<file path="config.mk">
export PLATFORM = ihp-sg13g2
export DESIGN_NAME = twiddle_table_builder
export DESIGN_NICKNAME = d
export VERILOG_FILES = /design/src/rtl/twiddle_table_builder.sv
export SDC_FILE = /design/constraint.sdc
export NUM_CORES = 1
export LEC_CHECK = 0
export BUFFER_PORTS_ARGS = -buffer_cell sg13g2_buf_2
export CAP_MARGIN = 5
export CORE_UTILIZATION = 42
export CTS_CLUSTER_SIZE = 4
export DETAILED_ROUTE_END_ITERATION = 6
export PLACE_DENSITY_LB_ADDON = 0.3
export SYNTH_ARGS = -nofsm -noshare
export SYNTH_HDL_FRONTEND = slang
export SYNTH_SLANG_ARGS = --single-unit
</file>
<file path="constraint.sdc">
create_clock -name Clock -period 1.8 [get_ports Clock]
set_clock_uncertainty 0.1 [all_clocks]
set_input_delay 0.18 -clock Clock [delete_from_list [all_inputs] [get_ports Clock]]
set_output_delay 0.18 -clock Clock [all_outputs]
set_load 0.05 [all_outputs]
</file>
<file path="src/rtl/twiddle_table_builder.sv">
// Walks a full-circle angle table, drives the CORDIC core per entry and writes unfolded {cos, sin} into the twiddle RAM.
// Optional WAIT watchdog with sticky Error is enabled by defining TWIDDLE_TIMEOUT_EN.
module twiddle_table_builder #(
  parameter int bw_theta = 9,
  parameter int bw_out   = 16,
  parameter int bw_addr  = 6,
  parameter int quarter  = 90,
  parameter int step     = 6,
  parameter int timeout  = 255
) (
  input  logic                  Clock,
  input  logic                  Reset,
  input  logic                  Build,
  input  logic                  Abort,
  output logic                  Busy,
  output logic                  Done,
  output logic                  Error,
  output logic                  CordicStart,
  output logic [bw_theta-1:0]   CordicTheta,
  input  logic [bw_out-1:0]     CordicCos,
  input  logic [bw_out-1:0]     CordicSin,
  input  logic                  CordicEnd,
  output logic                  WrEn,
  output logic [bw_addr-1:0]    WrAddr,
  output logic [2*bw_out-1:0]   WrData
);

  typedef enum logic [2:0] {IDLE, START, WAIT, WRITE, DONE} builderState;

  localparam logic [bw_theta:0] quarterR = (bw_theta + 1)'(quarter);
  localparam logic [bw_theta:0] stepR    = (bw_theta + 1)'(step);

  builderState          state;
  logic [bw_addr-1:0]   k;
  logic [bw_theta:0]    r;
  logic [1:0]           q;

  logic [bw_theta:0]    rSum;
  logic [bw_theta:0]    rNext;
  logic                 rWrap;
  logic [bw_out-1:0]    negCos;
  logic [bw_out-1:0]    negSin;
  logic [bw_out-1:0]    unfoldCos;
  logic [bw_out-1:0]    unfoldSin;

  // The accumulator carries one spare bit so r + step never overflows before the wrap test.
  assign rSum  = r + stepR;
  assign rWrap = (rSum >= quarterR);
  assign rNext = rWrap ? (rSum - quarterR) : rSum;

  assign negCos = -CordicCos;
  assign negSin = -CordicSin;

  always_comb begin
    unfoldCos = CordicCos;
    unfoldSin = CordicSin;
    case (q)
      2'd1: begin unfoldCos = negSin;    unfoldSin = CordicCos; end
      2'd2: begin unfoldCos = negCos;    unfoldSin = negSin;    end
      2'd3: begin unfoldCos = CordicSin; unfoldSin = negCos;    end
      default: ;
    endcase
  end

`ifdef TWIDDLE_TIMEOUT_EN
  localparam int tw = ($clog2(timeout + 1) > 8) ? $clog2(timeout + 1) : 8;
  localparam logic [tw-1:0] waitLast = tw'(timeout - 1);
  logic [tw-1:0] waitCount;
`else
  assign Error = 1'b0;
`endif

  // Single FSM; strobes default low each cycle so every pulse lasts exactly one clock.
  always_ff @(posedge Clock or negedge Reset) begin
    if (!Reset) begin
      state       <= IDLE;
      k           <= '0;
      r           <= '0;
      q           <= '0;
      Busy        <= 1'b0;
      Done        <= 1'b0;
      CordicStart <= 1'b0;
      CordicTheta <= '0;
      WrEn        <= 1'b0;
      WrAddr      <= '0;
      WrData      <= '0;
`ifdef TWIDDLE_TIMEOUT_EN
      Error       <= 1'b0;
      waitCount   <= '0;
`endif
    end else begin
      Done        <= 1'b0;
      CordicStart <= 1'b0;
      WrEn        <= 1'b0;
      if (Abort) begin
        state <= IDLE;
        Busy  <= 1'b0;
      end else begin
        case (state)
          IDLE: begin
            if (Build) begin
              k           <= '0;
              r           <= '0;
              q           <= '0;
              Busy        <= 1'b1;
              CordicStart <= 1'b1;
              CordicTheta <= '0;
              state       <= START;
`ifdef TWIDDLE_TIMEOUT_EN
              Error       <= 1'b0;
`endif
            end
          end
          START: begin
            state <= WAIT;
`ifdef TWIDDLE_TIMEOUT_EN
            waitCount <= '0;
`endif
          end
          WAIT: begin
            if (CordicEnd) begin
              WrEn   <= 1'b1;
              WrAddr <= k;
              WrData <= {unfoldCos, unfoldSin};
              state  <= WRITE;
            end
`ifdef TWIDDLE_TIMEOUT_EN
            else if (waitCount == waitLast) begin
              Error <= 1'b1;
              Busy  <= 1'b0;
              state <= IDLE;
            end else begin
              waitCount <= waitCount + tw'(1);
            end
`endif
          end
          WRITE: begin
            k <= k + bw_addr'(1);
            r <= rNext;
            q <= q + {1'b0, rWrap};
            if (&k) begin
              Done  <= 1'b1;
              Busy  <= 1'b0;
              state <= DONE;
            end else begin
              CordicStart <= 1'b1;
              CordicTheta <= rNext[bw_theta-1:0];
              state       <= START;
            end
          end
          DONE: state <= IDLE;
          default: state <= IDLE;
        endcase
      end
    end
  end

endmodule

</file>
<file path="ihp-sg13g2_excerpts/config.mk">
# Some lines of ihp-sg13g2/config.mk
# The design's config.mk overrides what is set with ?=.
export DONT_USE_CELLS += \
sg13g2_lgcp_1 \
sg13g2_sighold \
sg13g2_slgcp_1 \
sg13g2_dfrbp_2
export CORE_MARGIN ?= 17.5
export PLACE_DENSITY ?= 0.65
export MIN_ROUTING_LAYER    ?= Metal2
export MAX_ROUTING_LAYER    ?= Metal5
</file>
<file path="ihp-sg13g2_excerpts/tech.lef">
# Some lines of ihp-sg13g2/lef/sg13g2_tech.lef
LAYER Metal2
  TYPE ROUTING ;
  DIRECTION VERTICAL ;
  PITCH 0.48 ;
  WIDTH 0.20 ;
END Metal2
LAYER Metal3
  TYPE ROUTING ;
  DIRECTION HORIZONTAL ;
  PITCH 0.42 ;
  WIDTH 0.20 ;
END Metal3
LAYER Metal4
  TYPE ROUTING ;
  DIRECTION VERTICAL ;
  PITCH 0.48 ;
  WIDTH 0.20 ;
END Metal4
LAYER Metal5
  TYPE ROUTING ;
  DIRECTION HORIZONTAL ;
  PITCH 0.42 ;
  WIDTH 0.20 ;
END Metal5
# Some lines of ihp-sg13g2/lef/sg13g2_stdcell.lef
SITE CoreSite
  CLASS CORE ;
  SIZE 0.48 BY 3.78 ;
END CoreSite
</file>
<file path="ihp-sg13g2_excerpts/setRC.tcl">
# Some lines of ihp-sg13g2/setRC.tcl
# kohm/um and pF/um, for estimates until the routed wires are extracted.
set_layer_rc -layer Metal2 -resistance 2.53519E-03 -capacitance 1.69121E-04
set_layer_rc -layer Metal3 -resistance 1.54329E-03 -capacitance 1.82832E-04
set_layer_rc -layer Metal4 -resistance 6.31424E-04 -capacitance 1.66454E-04
set_layer_rc -layer Metal5 -resistance 6.84051E-04 -capacitance 8.57431E-05
set_wire_rc -signal -resistance 2.07259E-03 -capacitance 1.73072E-04
set_wire_rc -clock -resistance 2.48603E-03 -capacitance 1.44812E-04
</file>
<file path="ihp-sg13g2_excerpts/cells.lib">
/* Parts of the Liberty data used for synthesis and timing (excerpt, values as in the source).
   Cells: for some kinds of gate, the type with the most total area after synthesis of run 1. Some
   cells of the worst setup path after synthesis of run 1 are included. Delay tables are given for
   some arcs of that path, cut to the rows and columns near its slews and loads. Of an arc's
   conditions, only those that set its delay on the path are kept. The other tables are samples, cut
   to their first index points. Everything else is left out. */
/* ihp-sg13g2/lib/sg13g2_stdcell_typ_1p20V_25C.lib */
library (sg13g2_stdcell_typ_1p20V_25C) {
  delay_model : table_lookup;
  capacitive_load_unit (1,pf);
  leakage_power_unit : "1pW";
  time_unit : "1ns";
  voltage_unit : "1V";
  nom_temperature : 25;
  nom_voltage : 1.2;
  operating_conditions (sg13g2_stdcell_typ_1p20V_25C) {
    process : 1;
    temperature : 25;
    voltage : 1.2;
  }
  power_lut_template (POWER_7x7ds1) {
    variable_1 : input_transition_time;
    variable_2 : total_output_net_capacitance;
  }
  lu_table_template (TIMING_DELAY_7x7ds1) {
    variable_1 : input_net_transition;
    variable_2 : total_output_net_capacitance;
  }
  power_lut_template (passive_POWER_7x1ds1) {
    variable_1 : input_transition_time;
  }
  cell (sg13g2_and2_1) {
    area : 9.072;
    pin (X) {
      direction : "output";
      function : "(A*B)";
      timing () {
        related_pin : "B";
        timing_sense : positive_unate;
        timing_type : combinational;
        cell_fall (TIMING_DELAY_7x7ds1) {
          index_1 ("0.0186, 0.0966");
          index_2 ("0.001, 0.0234");
          values ( \
            "0.0614448, 0.117965", \
            "0.0973659, 0.155017" \
          );
        }
      }
    }
    pin (A) {
      direction : "input";
      capacitance : 0.00254256;
      rise_capacitance : 0.00254437;
      fall_capacitance : 0.00254074;
    }
    pin (B) {
      direction : "input";
      capacitance : 0.00253612;
      rise_capacitance : 0.0025895;
      fall_capacitance : 0.00248274;
    }
  }
  cell (sg13g2_buf_8) {
    area : 23.5872;
    pin (X) {
      direction : "output";
      function : "A";
      timing () {
        related_pin : "A";
        timing_sense : positive_unate;
        timing_type : combinational;
        cell_fall (TIMING_DELAY_7x7ds1) {
          index_1 ("0.0186, 0.0966");
          index_2 ("0.001, 0.1872");
          values ( \
            "0.0630408, 0.128584", \
            "0.100198, 0.166951" \
          );
        }
      }
    }
    pin (A) {
      direction : "input";
      capacitance : 0.00856578;
      rise_capacitance : 0.00870885;
      fall_capacitance : 0.00842272;
    }
  }
  cell (sg13g2_dfrbpq_1) {
    area : 48.9888;
    cell_leakage_power : 510.516;
    pin (Q) {
      direction : "output";
      function : "IQ";
      timing () {
        related_pin : "CLK";
        timing_sense : non_unate;
        timing_type : rising_edge;
        cell_rise (TIMING_DELAY_7x7ds1) {
          index_1 ("0.0186, 0.0966");
          index_2 ("0.001, 0.0234");
          values ( \
            "0.156312, 0.221556", \
            "0.193883, 0.259702" \
          );
        }
      }
    }
    pin (CLK) {
      direction : "input";
      capacitance : 0.00276968;
      rise_capacitance : 0.00296935;
      fall_capacitance : 0.00253673;
      internal_power () {
        rise_power (passive_POWER_7x1ds1) {
          index_1 ("0.0186, 0.0966");
          values ( \
            "0.0110468, 0.0106605" \
          );
        }
      }
    }
    pin (D) {
      direction : "input";
      capacitance : 0.00141962;
      rise_capacitance : 0.00140953;
      fall_capacitance : 0.00142972;
    }
    pin (RESET_B) {
      direction : "input";
      capacitance : 0.00508666;
      rise_capacitance : 0.00509659;
      fall_capacitance : 0.00507838;
    }
    ff (IQ,IQN) {
      clear : "RESET_B'";
      clocked_on : "CLK";
      next_state : "D";
    }
  }
  cell (sg13g2_mux2_1) {
    area : 18.144;
    cell_leakage_power : 246.339;
    pin (X) {
      direction : "output";
      function : "(!S*A0)+(S*A1)";
      timing () {
        related_pin : "S";
        timing_sense : negative_unate;
        timing_type : combinational;
        when : "(A0 * !A1)";
        cell_fall (TIMING_DELAY_7x7ds1) {
          index_1 ("0.0966, 0.174, 0.3294");
          index_2 ("0.001, 0.0234");
          values ( \
            "0.171992, 0.237997", \
            "0.193266, 0.259153", \
            "0.223782, 0.289763" \
          );
        }
      }
      internal_power () {
        related_pin : "S";
        rise_power (POWER_7x7ds1) {
          index_1 ("0.0186, 0.0966");
          index_2 ("0.001, 0.0234, 0.039");
          values ( \
            "0.00907677, 0.00945737, 0.00948487", \
            "0.00898543, 0.00934673, 0.00940513" \
          );
        }
      }
    }
    pin (A0) {
      direction : "input";
      capacitance : 0.00278055;
      rise_capacitance : 0.00282301;
      fall_capacitance : 0.00273808;
    }
    pin (A1) {
      direction : "input";
      capacitance : 0.00288461;
      rise_capacitance : 0.0029269;
      fall_capacitance : 0.00284232;
    }
    pin (S) {
      direction : "input";
      capacitance : 0.00505031;
      rise_capacitance : 0.00509659;
      fall_capacitance : 0.00500403;
    }
  }
  cell (sg13g2_nand2_2) {
    area : 10.8864;
    pin (Y) {
      direction : "output";
      function : "!(A*B)";
      timing () {
        related_pin : "A";
        timing_sense : negative_unate;
        timing_type : combinational;
        cell_fall (TIMING_DELAY_7x7ds1) {
          index_1 ("0.0186, 0.0966, 0.174");
          index_2 ("0.001, 0.0468");
          values ( \
            "0.027759, 0.128487", \
            "0.0486642, 0.169885", \
            "0.0604594, 0.205843" \
          );
        }
      }
    }
    pin (A) {
      direction : "input";
      capacitance : 0.00559162;
      rise_capacitance : 0.00568422;
      fall_capacitance : 0.00549903;
    }
    pin (B) {
      direction : "input";
      capacitance : 0.00571313;
      rise_capacitance : 0.00595231;
      fall_capacitance : 0.00547395;
    }
  }
  cell (sg13g2_nor4_2) {
    area : 21.7728;
    pin (Y) {
      direction : "output";
      function : "!(A+B+C+D)";
      timing () {
        related_pin : "C";
        timing_sense : negative_unate;
        timing_type : combinational;
        cell_rise (TIMING_DELAY_7x7ds1) {
          index_1 ("0.0186, 0.0966");
          index_2 ("0.001, 0.0468");
          values ( \
            "0.0914896, 0.366506", \
            "0.115165, 0.392629" \
          );
        }
      }
    }
    pin (A) {
      direction : "input";
      capacitance : 0.00575888;
      rise_capacitance : 0.00569235;
      fall_capacitance : 0.0058254;
    }
    pin (B) {
      direction : "input";
      capacitance : 0.00571716;
      rise_capacitance : 0.00569981;
      fall_capacitance : 0.0057345;
    }
    pin (C) {
      direction : "input";
      capacitance : 0.00567206;
      rise_capacitance : 0.00570015;
      fall_capacitance : 0.00564397;
    }
    pin (D) {
      direction : "input";
      capacitance : 0.00553397;
      rise_capacitance : 0.00571868;
      fall_capacitance : 0.00534926;
    }
  }
  cell (sg13g2_o21ai_1) {
    area : 9.072;
    cell_leakage_power : 126.64;
    pin (Y) {
      direction : "output";
      function : "!((A1+A2)*B1)";
      timing () {
        related_pin : "B1";
        timing_sense : negative_unate;
        timing_type : combinational;
        when : "(!A1 * A2)";
        cell_rise (TIMING_DELAY_7x7ds1) {
          index_1 ("0.0186, 0.0966");
          index_2 ("0.001, 0.0234, 0.039");
          values ( \
            "0.0262113, 0.103863, 0.156151", \
            "0.049992, 0.147256, 0.200681" \
          );
        }
      }
    }
    pin (A1) {
      direction : "input";
      capacitance : 0.00337155;
      rise_capacitance : 0.00346418;
      fall_capacitance : 0.00327892;
    }
    pin (A2) {
      direction : "input";
      capacitance : 0.0033406;
      rise_capacitance : 0.00352754;
      fall_capacitance : 0.00315366;
    }
    pin (B1) {
      direction : "input";
      capacitance : 0.00320963;
      rise_capacitance : 0.00329962;
      fall_capacitance : 0.00311964;
    }
  }
}
</file>
* Word level (Yosys, flattened, before mapping)
Cells that the tools add are included.
Storage, ports and cells: register bits after elaboration 72, word-level logic and storage cells 70
Cells by class: $add $sub $neg 6, magnitude comparators 1, eq/ne operators 11, muxes and demuxes 31, bitwise logic cells 1, reductions and logical operators 9
Operators with widths (count):
- one-hot mux 16 bit (3 select lines) | 2
- negator 16 bit | 2
- 2-to-1 mux 10 bit | 2
- one-hot mux 10 bit (2 select lines) | 1
- 2-to-1 mux 9 bit | 2
- one-hot mux 9 bit (2 select lines) | 1
- 2-to-1 mux 1 bit | 12
- 2-to-1 mux 3 bit | 4
- one-hot mux 3 bit (4 select lines) | 1
- one-hot mux 6 bit (2 select lines) | 1
- adder 10 x 3 -> 10 bit (second input constant) | 1
- greater-or-equal comparator 10 x 7 -> 1 bit (second input constant) | 1
- subtractor 10 x 7 -> 10 bit (second input constant) | 1
- != test 3 bit (second input constant) | 3
- AND reduction 3 bit | 3
- adder 6 x 1 -> 6 bit (second input constant) | 1
- equality test 3 x 2 -> 1 bit (second input constant) | 2
- 2-to-1 mux 6 bit | 1
- AND reduction 6 bit | 1
- equality test 2 bit (second input constant) | 2
- != test 2 bit (second input constant) | 2
- one-hot mux 1 bit (2 select lines) | 2
- one-hot mux 2 bit (2 select lines) | 1
- AND reduction 4 bit | 1
- 9 further kinds | 9

* Logic depth before layout (Yosys ltp)
Gate-level depths: netlist of run 1.
word-level depth 5, mapped depth 10, mapped depth without buffers 8

* Least setup slack after synthesis of run 1
No wires, ideal clock.
path type reg2reg, from register r[3], to register CordicTheta[5], setup time 127 ps, arrival time 1278 ps, slack 295 ps, stages on the path, launching flop included 10, buffers on the path 2, period minus slack after synthesis 1505 ps, cell sequence dfrbpq_1 buf_8 nand2_2 nor4_2 mux2_2 and2_1 buf_8 o21ai_1 mux2_1 o21ai_1
On the way: word-level cells in the longest chain between the ends 5
RTL lines:
- from (decl) | RTL line 35 | logic [bw_theta:0] r;
- from (signal assigned) | RTL line 139 | r <= rNext;
- adder 10 x 3 -> 10 bit (*) | RTL line 47 | assign rSum = r + stepR;
- subtractor 10 x 7 -> 10 bit / greater-or-equal comparator 10 x 7 -> 1 bit (equally long branches) | RTL line 49, 48
- 2-to-1 mux 10 bit (*) | RTL line 49 | assign rNext = rWrap ? (rSum - quarterR) : rSum;
- 2-to-1 mux 9 bit (*) | RTL line 141 | if (&k) begin
- one-hot mux 9 bit (2 select lines) (*) | RTL line 99 | case (state)
- to (signal assigned) | RTL line 147 | CordicTheta <= rNext[bw_theta-1:0];
- to (decl) | RTL line 19 | output logic [bw_theta-1:0] CordicTheta,
Mark *: on every way between the ends. The rest lies on a longest branch, timed or not. The select of a mux whose other input is x is not followed. A chain may end at the register's enable or synchronous reset.

* Worst setup path in the final report of run 1
from register r[3], to register q[1]
On the way: word-level cells in the longest chain between the ends 4
RTL lines:
- adder 10 x 3 -> 10 bit | RTL line 47
- greater-or-equal comparator 10 x 7 -> 1 bit | RTL line 48 | assign rWrap = (rSum >= quarterR);
- adder 2 x 1 -> 2 bit | RTL line 140 | q <= q + {1'b0, rWrap};
- one-hot mux 2 bit (2 select lines) | RTL line 99
- to (signal assigned) | RTL line 140
- to (decl) | RTL line 36 | logic [1:0] q;
No other way between the ends.

* Cells and area after synthesis of run 1, for the excerpt's cell types
Cells by type:
- dfrbpq_1 | count 70, area 3429.2 um^2
- mux2_1 | count 31, area 562.5 um^2
- o21ai_1 | count 60, area 544.3 um^2
- and2_1 | count 16, area 145.2 um^2
- buf_8 | count 4, area 94.3 um^2
- nor4_2 | count 2, area 43.5 um^2
- nand2_2 | count 3, area 32.7 um^2
- types not in the excerpt (31) | count 352, area 3296.4 um^2
- all cells | count 538, area 8148.1 um^2

* Cell delays on the worst setup path before layout of run 1
No wires, ideal clock.
Start of the path: path type reg2reg, clock arrival at the launching flip-flop 0.0000 ns
Arc by arc:
- dfrbpq_1 | timing arc CLK to Q, edge in and out rise to rise, slew at the input 0.0000 ns, fanout 1, load capacitance 0.0087 pF, cell delay 0.1698 ns
- buf_8 | timing arc A to X, edge in and out rise to rise, slew at the input 0.0467 ns, fanout 8, load capacitance 0.0267 pF, cell delay 0.0796 ns
- nand2_2 | timing arc A to Y, edge in and out rise to fall, slew at the input 0.0280 ns, fanout 3, load capacitance 0.0106 pF, cell delay 0.0520 ns
- nor4_2 | timing arc C to Y, edge in and out fall to rise, slew at the input 0.0506 ns, fanout 4, load capacitance 0.0165 pF, cell delay 0.1946 ns
- mux2_2 | timing arc S to X, edge in and out rise to fall, slew at the input 0.1994 ns, fanout 6, load capacitance 0.0168 pF, cell delay 0.2468 ns
- and2_1 | timing arc B to X, edge in and out fall to fall, slew at the input 0.0573 ns, fanout 1, load capacitance 0.0084 pF, cell delay 0.0982 ns
- buf_8 | timing arc A to X, edge in and out fall to fall, slew at the input 0.0379 ns, fanout 10, load capacitance 0.0345 pF, cell delay 0.0841 ns
- o21ai_1 | timing arc A2 to Y, edge in and out fall to rise, slew at the input 0.0290 ns, fanout 3, load capacitance 0.0104 pF, cell delay 0.1293 ns
- mux2_1 | timing arc S to X, edge in and out rise to fall, slew at the input 0.1414 ns, fanout 1, load capacitance 0.0031 pF, cell delay 0.1906 ns
- o21ai_1 | timing arc B1 to Y, edge in and out fall to rise, slew at the input 0.0364 ns, fanout 1, load capacitance 0.0014 pF, cell delay 0.0331 ns
End of the path: arrival time 1.2780 ns, data required time 1.5726 ns, slack 0.2946 ns

==> out/results.tsv, run 1 <==
metric	value	unit
final instance area	9770	µm²
syn_area_per_cell	15.1	µm²
maximum clock frequency	608	MHz
vias in the first global route	4253	
min Tclk post-route	1.64	ns
pwr/cell area	601	nW/µm²
Reg2Reg Setup Slack	0.16	ns
input/output buffers	86	
antenna violations before repair	0	
Metal3 GRT Util	12.0	%
post-synthesis sequential area ratio	42.1	%
Die Span X	174	µm
DP HPWL	13300	µm
placed cell areas	8950	µm²
sequential share of power	46.1	%
crit start category	flop	
Area Growth Syn to Fin	19.9	%
area of the core	18900	µm²
I/O pins	89	
most common cell in the netlist	dfrbpq_1	
CP endpoint kind	flop	
num rows	36	
first-pass detailed-route iteration total	4	
fin nets	696	
CP arrival	1.71	ns
max-fanout violation count	1	
total length of routed wires	17000	µm
grt total ovfl	0	
LEAKAGE	0.630	µW
worst path cell trace	nand2_2, nor4_2, mux2_2, and2_1, buf_2, nor3_1, xnor2_1, nor2_1	
ant diodes	0	
layout cell share with drive strength beyond 1	17.5	%
final hold violation count	0	
Sw Ratio	26.5	%
worst r2r dst	q[1]$_DFFE_PN0P_	
crit path max fanout	8	
clk sinks	70	
P_sw	1560	µW
residual DRC count	0	
synthesized netlist cell count	538	
reg2reg path depth	8	
failing checks	fanout limit	
top cells by area, synth	dfrbpq_1 42%, mux2_1 6.9%, o21ai_1 6.7%, a21oi_1 4.2%, nor2_1 4.0%	
final core utilization	51.7	%
largest net degree at the start of global routing	17	
vias per cell	6.37	
GP Congestion	0.520	
R2R Path Start	r[3]$_DFFE_PN0P_	
Crit-path slowest cell	mux2_2	
worst-margin pin slew	0.283	ns
mapped cell area	8150	µm²
critical path type	reg2reg	
Post-DRT Antenna Nets	0	
Initial Utilization	43.2	%
Die Y	174	µm
DR WL/cell	25.5	µm
CTS Buf Count	17	
clk buf depth	2	
maximum VDD drop	0.00618	V
TAP cells	0	
initial DRC count	242	
Metal4 Track Usage GR	0	%
Hold Crit Class	in2async	
clock root buffer master	buf_8	
maxcap violations	0	
Reg clk slew, reported paths	0.03	ns
Tcrit/Tclk final	91.3	%
post-CTS sizing	0	
GRT busiest layer	Metal2	
status	finished, violations left	
Metal2 Usage GRT	19.8	%
internal power	4310	µW
all-layer global routing usage	7.72	%
vias post-DR	4249	
clock share of power	32.7	%
area leader, netlist	dfrbpq_1	
final setup fails	0	
CP peak stage delay	0.27	ns
TritonCTS clock tree	done	
Logic pwr share	21.2	%
Required @ worst endpoint	1.87	ns
die area	30400	µm²
RSZ-0062 raised after global routing	false	
Slew Limit Fails	0	
flops & latches, synth	70	
post-route setup TNS	0	ns
ys flop type	dfrbpq_1	
YS warnings	1	
Synth top area share	42.1	%
Rel. slew slack	88.7	%
Worst-Skew Late Latency	0.29	ns
Cell variety after synth	38	
synth cell count leaders	70 x dfrbpq_1, 60 x o21ai_1, 45 x nor2_1	
first-pass GRT wire length	27000	µm
CTS H-tree depth	4	
[cell families after synthesis]
| logic type | synth area share (%) |
|---|---|
| AO/OA/AOI/OAI | 17.1 |
| multiplexers | 7.15 |
| other | 0.0891 |
| buffers and inverters | 6.81 |
| flip-flops | 42.1 |
| XOR/XNOR | 4.81 |
| AND/OR/NAND/NOR | 22.0 |
[timing repair]
item                                    in CTS  in global routing
hold buffers                                 1                  0
endpoints found under the setup margin       0                  0
endpoints found under the hold margin        3                  0
setup buffers                                0                  0
[state kept, by name (all words and copies together) (netlist names)]
signal       flops
k                6
q                2
WrData          32
CordicStart      1
WrAddr           6
r                9
Busy             1
CordicTheta      8
state            3
WrEn             1
Done             1
[per-stage QoR]
step | total power (µW) | worst slack, ns | cells | hold WS [ns]
floorplan | 3550 | 0.295 | 539 | 0.136
global placement | 3970 | 0.142 | 639 | 0.171
detailed placement | 3990 | 0.109 | 639 | 0.175
CTS | 5930 | 0.190 | 667 | 0.00345
global route | 6090 | 0.0634 | 667 | 0.0126
finish | 5870 | 0.156 | 667 | 0.00924
[how the worst max path moves through the flow]
| stage | to | startpoint | slack, ns | cells past startpoint |
|---|---|---|---|---|
| after global placement | WrData[8]$_DFFE_PN0P_ | CordicSin[0] | 0.14 | 8 |
| after detailed placement | WrData[11]$_DFFE_PN0P_ | CordicCos[3] | 0.11 | 9 |
| final | q[1]$_DFFE_PN0P_ | r[3]$_DFFE_PN0P_ | 0.16 | 8 |
| after CTS | q[1]$_DFFE_PN0P_ | r[3]$_DFFE_PN0P_ | 0.19 | 8 |
| after floorplan | CordicTheta[5]$_DFFE_PN0P_ | r[3]$_DFFE_PN0P_ | 0.29 | 9 |
| after global routing | CordicTheta[2]$_DFFE_PN0P_ | r[3]$_DFFE_PN0P_ | 0.06 | 8 |
[metal layers]
layer | part of all wire, % | wire, µm
Metal2 | 52 | 8880
Metal3 | 44 | 7500
Metal4 | 3.6 | 612
Metal5 | 0.029 | 5
[power groups by stage]
| stage | registers (µW) | clock network [µW] | logic, µW |
|---|---|---|---|
| 2_1_floorplan | 3250 | 0 | 305 |
| 3_3_place_gp | 2720 | 0 | 1250 |
| 3_5_place_dp | 2730 | 0 | 1270 |
| 4_1_cts | 2720 | 1950 | 1270 |
| 5_1_grt | 2750 | 2020 | 1330 |
| 6_report | 2710 | 1920 | 1250 |
[worst max-delay path, delay by kind of cell, from the launching register on]
family,cells,cell delay [ns]
flip-flops,1,0.26
multiplexers,1,0.27
XOR/XNOR,1,0.12
buffers and inverters,1,0.13
AND/OR/NAND/NOR,5,0.64
[layout by cell type (no fill, tap or decap), drive strengths merged, types with 4 or more instances in the layout]
cell,count
buf,160
dfrbpq,70
o21ai,60
nor2,46
nand2,43
a21oi,38
inv,37
mux2,32
nand3,28
nor3,25
a221oi,20
xnor2,18
and2,16
nand2b,12
a22oi,10
xor2,9
or2,8
a21o,8
nor2b,5
nand3b,4
[cell type report]
class	count	area (µm²)
fillers	1081	9110
multi-input cells	397	4160
flip-flops and latches	70	3430
repair buffers	144	1220
clock buffers	17	749
inverters	27	149
clock inverters	10	54.4
tie cells	2	14.5
Note: power is estimated with default switching activity, not from simulation.
==> run 2, diff against run 1 <==
--- a/config.mk
+++ b/config.mk
@@ -7,6 +7,7 @@
 export LEC_CHECK = 0
 export BUFFER_PORTS_ARGS = -buffer_cell sg13g2_buf_2
 export CAP_MARGIN = 5
+export CORE_ASPECT_RATIO = 1.25
 export CORE_UTILIZATION = 42
 export CTS_CLUSTER_SIZE = 4
 export DETAILED_ROUTE_END_ITERATION = 6
==> out/results.tsv, run 2 (synthesized netlist as in run 1, its figures left out) <==
metric	value	unit
Hold Crit Class	in2reg	
max FFs per register	32	
Area Growth Syn to Fin	21.2	%
critical path type	reg2reg	
all-layer global routing usage	7.63	%
CP peak stage delay	0.26	ns
I/O pins	89	
clock share of power	32.5	%
clock root buffer master	buf_8	
Fin Hold WS	0.0638	ns
vias per cell	6.27	
Metal2 wire length	9320	µm
residual DRC count	0	
RSZ-0062 raised after global routing	false	
antenna violations before repair	0	
Logic pwr share	21.4	%
final setup fails	0	
DP HPWL	13500	µm
internal power	4320	µW
CP endpoint kind	flop	
first-pass detailed-route iteration total	5	
status	finished, violations left	
Tcrit/Tclk final	90.8	%
Die Span X	160	µm
worst-margin pin slew	0.342	ns
Worst-Skew Late Latency	0.30	ns
area of the core	18800	µm²
Reg clk slew, reported paths	0.03	ns
Sw Ratio	26.3	%
Required @ worst endpoint	1.88	ns
LEAKAGE	0.618	µW
maximum clock frequency	612	MHz
CP arrival	1.72	ns
DR WL/cell	25.4	µm
TritonCTS clock tree	done	
clk buf depth	2	
Power Total	5860	µW
post-placement cell count	642	
crit start category	flop	
input/output buffers	86	
CTS H-tree depth	4	
vias post-DR	4225	
DR WL Metal4	629	µm
Rel. slew slack	86.4	%
GP Congestion	0.515	
ant diodes	0	
largest net degree at the start of global routing	17	
fin nets	703	
first-pass GRT wire length	26800	µm
sequential share of power	46.1	%
clk sinks	70	
min Tclk post-route	1.63	ns
grt total ovfl	0	
commonest non-fill, non-tap cell in the layout	buf_2	
P_sw	1540	µW
max-fanout violation count	1	
maximum VDD drop	0.0150	V
failing checks	fanout limit	
Worst Setup SP	r[3]$_DFFE_PN0P_	
Slew Limit Fails	0	
Top Registers	WrData x32, r x9, CordicTheta x8	
Routed Metal3 length	7160	µm
worst path cell trace	nand2_2, nor4_2, mux2_2, and2_1, buf_1, nor3_1, mux2_1	
R2R Path Start	r[3]$_DFFE_PN0P_	
vias in the first global route	4172	
post-route setup TNS	0	ns
total length of routed wires	17100	µm
final hold violation count	0	
Die Y	191	µm
Hold Startpoint	CordicSin[0]	
Final Non-Filler Cells	674	
crit path max fanout	8	
Post-DRT Antenna Nets	0	
most frequent cells in the layout	91 x buf_2, 70 x dfrbpq_1, 60 x o21ai_1, 54 x buf_1, 45 x nor2_1	
Crit-path slowest cell	dfrbpq_1	
Initial Utilization	43.3	%
layout cell share with drive strength beyond 1	18.0	%
initial DRC count	269	
die area	30400	µm²
num rows	40	
CTS Buf Count	17	
pwr/cell area	594	nW/µm²
Top reg by flops	WrData	
# Post-CTS Setup Buffers	0	
TAP cells	0	
maxcap violations	0	
==> run 2: changes by cell type in the layout (fill, tap and decap cells not counted) <==
cell           delta
dlygate4sd3_1     +4
a21oi_2           +1
a21oi_1           -1
buf_4             +1
buf_2             +2
==> run 2: per-layer routing <==
| metal | vias up | track usage [%] | share of wire, % |
|---|---|---|---|
| Metal5 | - | 0 | 0 |
| Metal4 | 0 | 0.195 | 3.7 |
| Metal3 | 131 | 11.2 | 42 |
| Metal2 | 1900 | 20.3 | 54 |
| Metal1 | 2194 | - | - |
==> run 2: cell type report <==
class	count	area, µm²
multi-input combinational	397	4160
timing repair buffer	151	1310
clock buffer	17	749
fill	1080	8930
tie	2	14.5
clock inverter	10	54.4
inverter	27	149
sequential	70	3430
==> run 2: final timing paths <==
kind / end / slack [ns] / depth (start not counted)
max in group asynchronous: k[0]$_DFFE_PN0P_ / 0.74 / 4
hold / removal: WrData[0]$_DFFE_PN0P_ / 0.06 / 3
setup reg to reg: r[7]$_DFFE_PN0P_ / 0.17 / 7
min in group asynchronous: WrData[24]$_DFFE_PN0P_ / 0.38 / 2
setup / recovery: r[7]$_DFFE_PN0P_ / 0.17 / 7
hold reg to reg: CordicTheta[6]$_DFFE_PN0P_ / 0.18 / 2
==> run 2: power by group through the flow <==
stage | Clock, µW | Combinational (µW) | Sequential (µW)
2_1_floorplan | 0 | 305 | 3250
3_3_place_gp | 0 | 1250 | 2720
3_5_place_dp | 0 | 1260 | 2720
4_1_cts | 1940 | 1270 | 2710
5_1_grt | 2020 | 1330 | 2730
6_report | 1910 | 1250 | 2700
==> run 2: through the flow <==
stage | setup WS [ns] | instance area (µm²) | util (%)
2_1_floorplan | 0.295 | 8160 | -
3_3_place_gp | 0.142 | 8980 | 47.8
3_5_place_dp | 0.114 | 8980 | 47.8
4_1_cts | 0.183 | 9820 | 52.2
5_1_grt | 0.0477 | 9870 | 52.5
6_report | 0.166 | 9870 | 52.5
==> run 2: repair_timing <==
action / 4_1_cts / 5_1_grt
hold endpoints to repair: 4 / 5
hold buffers: 2 / 3
endpoints found under the setup margin: 0 / 1
gates resized for setup: 0 / 1
==> run 2: critical path, delay by kind of cell, from the launching register on <==
kind / cells / cell delay [ns]
buffers and inverters: 1 / 0.14
multiplexers: 2 / 0.39
flip-flops: 1 / 0.26
AND/OR/NAND/NOR: 4 / 0.63
==> run 3, diff against run 2 <==
--- a/config.mk
+++ b/config.mk
@@ -11,7 +11,9 @@
 export CORE_UTILIZATION = 42
 export CTS_CLUSTER_SIZE = 4
 export DETAILED_ROUTE_END_ITERATION = 6
+export HOLD_SLACK_MARGIN = 0.15
 export PLACE_DENSITY_LB_ADDON = 0.3
+export REMOVE_ABC_BUFFERS = 1
 export SYNTH_ARGS = -nofsm -noshare
 export SYNTH_HDL_FRONTEND = slang
 export SYNTH_SLANG_ARGS = --single-unit
==> constraint.sdc (replaced) <==
create_clock -name Clock -period 1.8 [get_ports Clock]
set_clock_uncertainty 0.1 [all_clocks]
set_input_delay 0.45 -clock Clock [delete_from_list [all_inputs] [get_ports Clock]]
set_output_delay 0.45 -clock Clock [all_outputs]
set_load 0.05 [all_outputs]
==> out/results.tsv, run 3 (synthesized netlist as in run 1, its figures left out) <==
metric	value	unit
status	finished, violations left	
failing checks	fanout limit	
max FFs per register	32	
CP delay by family, top	compound AO/OA/AOI/OAI gates	
vias in the first global route	4269	
CP endpoint kind	flop	
Post-DRT Antenna Nets	0	
final hold violation count	0	
maximum VDD drop	0.0133	V
DP Worst Slack	-0.0593	ns
Worst-Skew Late Latency	0.30	ns
DR WL Metal4	448	µm
antenna violations before repair	0	
Tcrit/Tclk final	89.0	%
Hold Startpoint	CordicTheta[3]$_DFFE_PN0P_	
Top reg by flops	WrData	
first-pass GRT wire length	27400	µm
crit start category	flop	
Fin Hold WS	0.185	ns
commonest non-fill, non-tap cell in the layout	buf_2	
all-layer global routing usage	7.72	%
maxcap violations	0	
grt total ovfl	0	
Final WS setup	0.199	ns
fillers	1095	
area of the core	18800	µm²
Hold Crit Class	reg2reg	
Reg clk slew, reported paths	0.03	ns
crit path max fanout	8	
Required @ worst endpoint	1.87	ns
max-fanout violation count	1	
CTS H-tree depth	4	
pwr/cell area	588	nW/µm²
Die Y	191	µm
clk buf depth	2	
clock root buffer master	buf_8	
die area	30400	µm²
Metal2 wire length	9450	µm
initial DRC count	204	
DR WL/cell	24.7	µm
Bufs and invs on worst path	1	
critical path type	reg2reg	
RSZ-0062 raised after global routing	false	
most used cell along the critical path	nand3_1	
ant diodes	0	
R2R Path Start	r[3]$_DFFE_PN0P_	
LEAKAGE	0.606	µW
Crit-path slowest cell	dfrbpq_1	
input/output buffers	86	
layout cell share with drive strength beyond 1	19.5	%
CP arrival	1.68	ns
TritonCTS clock tree	done	
Worst Hold Depth	2	
Die Span X	160	µm
reg2reg path depth	8	
largest net degree at the start of global routing	17	
worst path cell trace	o21ai_1, a21oi_1, nand2_1, and2_1, buf_2, mux2_1, nand3_1, nand3_1	
first-pass detailed-route iteration total	4	
Routed Metal3 length	7150	µm
GP Congestion	0.514	
Slew Limit Fails	0	
total length of routed wires	17100	µm
Area Growth Syn to Fin	22.9	%
Rel. slew slack	89.6	%
TAP cells	0	
hold_buf cts	0	
Worst Setup SP	r[3]$_DFFE_PN0P_	
I/O pins	89	
# Post-CTS Setup Buffers	0	
min Tclk post-route	1.60	ns
CP peak stage delay	0.24	ns
clk sinks	70	
most frequent cells in the layout	103 x buf_2, 70 x dfrbpq_1, 61 x buf_1, 60 x o21ai_1, 45 x nor2_1	
Initial Utilization	43.3	%
Top Registers	WrData x32, r x9, CordicTheta x8	
CP Depth	8	
maximum clock frequency	625	MHz
num rows	40	
vias post-DR	4286	
DP HPWL	13300	µm
CTS Buf Count	17	
fin nets	720	
post-CTS sizing	0	
residual DRC count	0	
worst-margin pin slew	0.261	ns
vias per cell	6.20	
final setup fails	0	
## run 3: layer usage
layer	share of wire, %	vias up	GRT usage (%)
Metal4	2.6	0	0
Metal1	-	2229	-
Metal3	42	111	11.4
Metal2	55	1946	20.7
Metal5	0	-	0
## run 3: metrics by stage
| step | TNS (ns) | area [µm²] | utilization, % | cells | total power [µW] |
|---|---|---|---|---|---|
| detailed placement | -0.351 | 9210 | 49.0 | 664 | 4000 |
| global route | 0 | 10000 | 53.3 | 691 | 6100 |
| global placement | -0.195 | 9210 | 49.0 | 664 | 3990 |
| CTS | 0 | 10000 | 53.3 | 691 | 5940 |
| finish | 0 | 10000 | 53.3 | 691 | 5890 |
| floorplan | -3.56 | 7750 | - | 496 | 3530 |
## run 3: final timing paths
check                                        endpoint  slack [ns]
max                                  r[3]$_DFFE_PN0P_        0.20
max in group asynchronous      WrData[11]$_DFFE_PN0P_        0.88
min                        CordicTheta[3]$_DFFE_PN0P_        0.18
min in group asynchronous       WrData[6]$_DFFE_PN0P_        0.31
max reg2reg                          r[3]$_DFFE_PN0P_        0.20
min reg2reg                CordicTheta[3]$_DFFE_PN0P_        0.18
## run 3: worst min-delay path: stages, from the launching register on
cell and delay (ns):
dfrbpq_1 0.17, nand2_1 0.04, o21ai_1 0.04
## run 3: final cells by class
class	instances	area [µm²]	share of cell area [%]
Clock buffer	17	749	7.48
Clock inverter	10	54.4	0.543
Inverter	27	149	1.49
Multi-Input combinational cell	397	4160	41.5
Sequential cell	70	3430	34.2
Tie cell	2	14.5	0.145
Timing Repair Buffer	168	1460	14.6
## run 3: report_power, final
part           total [µW]  internal (µW)  switching [µW]
combinational        1260            401             862
clock                1920           1340             574
sequential           2700           2580             125
